===== config.mk =====
export PLATFORM = asap7
export DESIGN_NAME = adc_ctrl_serial
export DESIGN_NICKNAME = d
export VERILOG_FILES = /design/src/rtl/adc_ctrl_serial.sv
export SDC_FILE = /design/constraint.sdc
export NUM_CORES = 1
export LEC_CHECK = 0
export ABC_AREA = 1
export BUFFER_PORTS_ARGS = -buffer_cell BUFx2_ASAP7_75t_R
export CORE_MARGIN = 0.75
export CORE_UTILIZATION = 30
export CORNER = BC
export DETAILED_ROUTE_END_ITERATION = 10
export MAX_ROUTING_LAYER = M5
export PLACE_DENSITY = 0.59
export SLEW_MARGIN = 20
export SYNTH_ARGS = -nofsm -noshare
export SYNTH_HDL_FRONTEND = slang
export SYNTH_SLANG_ARGS = --single-unit

===== constraint.sdc =====
# times in ps, capacitances in fF
create_clock -name user_clk -period 520 [get_ports user_clk]
set_clock_uncertainty 15 [all_clocks]
set_input_delay 0 -clock user_clk [delete_from_list [all_inputs] [get_ports user_clk]]
set_output_delay 0 -clock user_clk [all_outputs]
set_load 2 [all_outputs]

===== src/rtl/adc_ctrl_serial.sv =====
// adc_ctrl_serial
// Turns the 32-bit software control word into a 19-bit frame on the ADC's
// 3-wire configuration port. A frame is sent only when bit 31 of the word
// toggles, so writing the same word again does not send it again.
//
// Ports
//   user_clk    in   block clock, rising edge
//   user_rst    in   asynchronous active-high reset
//   ctrl_word   in   [31] launch toggle, [18:16] ADC address, [15:0] data
//   adc_sclk    out  serial clock; the ADC samples on the rising edge
//   adc_sdata   out  serial data, MSB first
//   adc_sle_n   out  serial load enable, active low
//   busy        out  high from the SLE_n fall to the end of GAP
//   status_out  out  {busy, 15'b0, xfer_count[15:0]}
//
// state | meaning
// ARM   | first cycle after reset; takes the current toggle as already sent
// IDLE  | port idle, waiting for bit 31 to differ from last_tog
// SETUP | SLE_n low, SCLK low, first bit held on SDATA
// SHIFT | 19 SCLK periods; the next bit goes onto SDATA on each falling edge
// HOLD  | SCLK low, SLE_n still low after the last bit
// GAP   | SLE_n high, busy still set, before the port is free again
module adc_ctrl_serial #(
    parameter int unsigned CLK_DIV = 8
) (
    input  logic        user_clk,
    input  logic        user_rst,
    input  logic [31:0] ctrl_word,
    output logic        adc_sclk,
    output logic        adc_sdata,
    output logic        adc_sle_n,
    output logic        busy,
    output logic [31:0] status_out
);

    typedef enum logic [2:0] {ARM, IDLE, SETUP, SHIFT, HOLD, GAP} state_t;

    localparam logic [7:0] PHASE_LOAD = 8'(CLK_DIV - 1);
    localparam logic [4:0] LAST_BIT   = 5'd18;

    state_t      state_q;
    logic [31:0] cw_q;
    logic        last_tog_q;
    logic [18:0] shift_q;
    logic [7:0]  phase_q;
    logic [4:0]  bit_q;
    logic        sclk_q;
    logic        sdata_q;
    logic        sle_n_q;
    logic        busy_q;
    logic [15:0] xfer_count_q;
    logic [15:0] xfer_count_d;
    logic        launch_req;
    logic [18:0] frame;
    logic        unused_cw;

    assign launch_req   = (cw_q[31] != last_tog_q);
    assign frame        = {cw_q[18:16], cw_q[15:0]};
    assign xfer_count_d = xfer_count_q + 16'd1;
    assign unused_cw    = ^cw_q[30:19];

    always_ff @(posedge user_clk or posedge user_rst) begin
        if (user_rst) begin
            cw_q <= '0;
        end else begin
            cw_q <= ctrl_word;
        end
    end

    always_ff @(posedge user_clk or posedge user_rst) begin
        if (user_rst) begin
            state_q      <= ARM;
            last_tog_q   <= 1'b0;
            shift_q      <= '0;
            phase_q      <= '0;
            bit_q        <= '0;
            sclk_q       <= 1'b0;
            sdata_q      <= 1'b0;
            sle_n_q      <= 1'b1;
            busy_q       <= 1'b0;
            xfer_count_q <= '0;
        end else begin
            unique case (state_q)
                ARM: begin
                    // cw_q still holds its reset value on this edge, so the
                    // toggle is taken from the word being registered right now.
                    // A word left set across reset is then never re-sent.
                    last_tog_q <= ctrl_word[31];
                    state_q    <= IDLE;
                end
                IDLE: begin
                    if (launch_req) begin
                        shift_q    <= frame;
                        last_tog_q <= cw_q[31];
                        sle_n_q    <= 1'b0;
                        sdata_q    <= frame[18];
                        busy_q     <= 1'b1;
                        phase_q    <= PHASE_LOAD;
                        state_q    <= SETUP;
                    end
                end
                SETUP: begin
                    if (phase_q == 8'd0) begin
                        sclk_q  <= 1'b1;
                        bit_q   <= 5'd0;
                        phase_q <= PHASE_LOAD;
                        state_q <= SHIFT;
                    end else begin
                        phase_q <= phase_q - 8'd1;
                    end
                end
                SHIFT: begin
                    if (phase_q != 8'd0) begin
                        phase_q <= phase_q - 8'd1;
                    end else begin
                        phase_q <= PHASE_LOAD;
                        if (sclk_q) begin
                            sclk_q <= 1'b0;
                            // the last bit stays on SDATA through its low phase
                            if (bit_q != LAST_BIT) begin
                                sdata_q <= shift_q[17];
                                shift_q <= {shift_q[17:0], 1'b0};
                            end
                        end else if (bit_q == LAST_BIT) begin
                            state_q <= HOLD;
                        end else begin
                            sclk_q <= 1'b1;
                            bit_q  <= bit_q + 5'd1;
                        end
                    end
                end
                HOLD: begin
                    if (phase_q == 8'd0) begin
                        sle_n_q      <= 1'b1;
                        sdata_q      <= 1'b0;
                        xfer_count_q <= xfer_count_d;
                        phase_q      <= PHASE_LOAD;
                        state_q      <= GAP;
                    end else begin
                        phase_q <= phase_q - 8'd1;
                    end
                end
                GAP: begin
                    if (phase_q == 8'd0) begin
                        busy_q  <= 1'b0;
                        state_q <= IDLE;
                    end else begin
                        phase_q <= phase_q - 8'd1;
                    end
                end
                default: state_q <= ARM;
            endcase
        end
    end

    assign adc_sclk   = sclk_q;
    assign adc_sdata  = sdata_q;
    assign adc_sle_n  = sle_n_q;
    assign busy       = busy_q;
    assign status_out = {busy_q, 15'b0, xfer_count_q};

endmodule


==> results.json <==
{
  "dieArea_um2": 265,
  "status": "finished, final reports clean",
  "cts_tree": "done",
  "cts_resized": 0,
  "nets": 714,
  "cp.required_ps": 549,
  "ys_types": 34,
  "synth_seq_cells": 75,
  "dr.pass1.iters": 2,
  "whs_ps": 2.25,
  "clkLatencyLatePin_ps": 48,
  "antenna-diode-count": 0,
  "grt_max_degree": 47,
  "detail_route.wirelength_um": 1150,
  "drive_above_1_share_pct": 36.6,
  "endpoint_kind": "register",
  "setup_tns_ps": 0,
  "ff2ff_path_depth": 7,
  "rows": 54,
  "vias": 4350,
  "netlist_area_um2": 65.6,
  "slowest_stage": "DFFASRHQNx1",
  "critical_path_class": "register to register",
  "syn_inst": 441,
  "final_cell_area_um2": 83.8,
  "hpwl_um": 785,
  "clockBufferDepth": 2,
  "viasPerCell": 5.49,
  "vdd_drop_max_v": 0.00331,
  "postLayoutCoreUtil_pct": 39.0,
  "area_growth_pct": 27.7,
  "power.density_nw_per_um2": 11800,
  "max_freq_ghz": 3.31,
  "fin_crit_ps": 302,
  "timing_hold_violations_final": 0,
  "portBuffers": 42,
  "synth-main-ff-cell": "DFFASRHQNx1",
  "numCtsBuffers": 9,
  "initial_core_util_pct": 30.5,
  "rsz0062_at_grt": "no",
  "path_clk_slew_ps": 18,
  "die_w_um": 16.3,
  "fin_crit_sh_pct": 58.2,
  "synth_top_area_cell": "DFFASRHQNx1",
  "ios": 70,
  "layout_commonest_cell": "BUFx2",
  "fillers": 1053,
  "critPathLaunchType": "register",
  "slew_violations": 0,
  "drv_cap": 0,
  "htreeDepth": 3,
  "hold_path_class": "input port to asynchronous set/reset pin",
  "worstPathMaxFanout": 42,
  "arrival_ps": 331,
  "tightestPinTransition_ps": 109,
  "leakage_nw": 40.8,
  "dpl-instance-area_um2": 72.6,
  "core_area_um2": 215,
  "crit_family": "simple AND/OR/NAND/NOR gates",
  "crit_chain": "INVx2, AND3x4, AOI21x1, BUFx6f, BUFx3, NAND3x1, NAND2x2",
  "grt_first_pass_wirelength_um": 1960,
  "slowest_delay_ps": 72,
  "final_cell_mix": "BUFx2, DFFASRHQNx1, TIEHIx1",
  "worst-path-buf-inv": 3,
  "ys_seq_area_share_pct": 43.3,
  "synth_top_area_share_pct": 43.3,
  "grt_pass1_vias": 4422,
  "clock-root-buffer": "BUFx4",
  "grt_overflow": 0,
  "ant_nets": 0,
  "drtIter0Drc": 77,
  "grt_usage_pct": 7.36,
  "drc": 0,
  "async_reset_ff_share_pct": 100,
  "fp.dieH_um": 16.3,
  "syn_area_per_cell_um2": 0.149,
  "cts_sinks": 75,
  "relSlewSlack_pct": 66.1,
  "wl_per_cell_um": 1.45,
  "routabilityCongestion": 0.584,
  "cp.depth": 7,
  "yosysWarnings": 1,
  "finalSetupViolations": 0,
  "ys_top_cells_by_area": "DFFASRHQNx1, OAI21x1, NAND3x1"
}
==> report_power, final <==
group | internal (mW) | switching (mW) | total, mW
logic | 0.199 | 0.335 | 0.533
clock network | 0.0890 | 0.0791 | 0.168
registers | 0.244 | 0.0475 | 0.291
==> routing by layer <==
layer | GRT usage, % | up-vias | wire (um)
M7 | - | - | 0
M6 | - | 0 | 0
M5 | 2.00 | 0 | 41
M4 | 1.73 | 41 | 50
M3 | 11.6 | 117 | 582
M2 | 12.3 | 2441 | 474
M1 | - | 1751 | -
==> flip-flops by register name, indices dropped and copies added (netlist names) <==
signal	cells
adc_sclk	1
adc_sdata	1
adc_sle_n	1
bit_q	5
busy	1
cw_q	20
last_tog_q	1
phase_q	8
shift_q	18
state_q	3
xfer_count_q	16
==> final timing paths <==
path | from | end | slack (ps)
worst max-delay path | state_q[1] | shift_q[4] | 218
worst min-delay path | user_rst | xfer_count_q[4] | 2
worst max register to register | state_q[1] | shift_q[4] | 218
worst min register to register | shift_q[0] | shift_q[0] | 25
max in group asynchronous | user_rst | adc_sle_n | 436
min in group user_clk | ctrl_word[1] | cw_q[1] | 4
==> Yosys cell counts, types with 6 or more instances <==
| library cell | number |
|---|---|
| OAI21x1 | 44 |
| INVx2 | 6 |
| NOR2x2 | 6 |
| AND3x1 | 10 |
| NAND2x1 | 47 |
| XOR2x2 | 16 |
| NAND3x1 | 29 |
| NAND2x2 | 17 |
| AOI21x1 | 11 |
| INVx1 | 55 |
| BUFx2 | 17 |
| DFFASRHQNx1 | 75 |
| NOR2x1 | 46 |
| AO21x1 | 24 |
==> final cells by class <==
type | count | area (um2) | area share (%)
clock buffers | 14 | 1.81 | 2.16
flip-flops and latches | 75 | 28.4 | 33.9
repair buffers | 170 | 12.5 | 14.9
inverters | 64 | 3.15 | 3.76
multi-input cells | 270 | 30.6 | 36.5
clock inverters | 2 | 0.175 | 0.209
well taps | 108 | 3.15 | 3.76
tie cells | 90 | 3.94 | 4.70
==> metrics by stage <==
| stage | power [mW] | instances | setup slack, ps |
|---|---|---|---|
| after detailed placement | 0.810 | 652 | 205 |
| after global routing | 1.03 | 793 | 208 |
| after global placement | 0.805 | 652 | 207 |
| final | 0.993 | 793 | 218 |
| after floorplan | 0.804 | 529 | 295 |
| after CTS | 0.998 | 792 | 201 |
==> cell families (layout without fill, tap and decap cells) <==
group / Yosys count / in the layout / synth area share, %
AND/OR/NAND/NOR: 163 / 163 / 27.3
buffers and inverters: 94 / 250 / 9.87
AO/OA/AOI/OAI: 87 / 87 / 14.5
flip-flops: 75 / 75 / 43.3
XOR/XNOR: 20 / 20 / 4.89
other: 2 / 90 / 0.133
==> worst register-to-register path, delay by kind of cell (launching register included) <==
family                 cells  stage delay (ps)
AND/OR/NAND/NOR            3               80
flip-flops                 1               72
buffers and inverters      3               79
AO/OA/AOI/OAI              1               53
==> what timing repair did <==
action	in CTS	in global routing
hold buffers	124	0
setup buffers	0	0
endpoints found under the hold margin	50	0
Note: power is estimated with default switching activity, not from simulation.
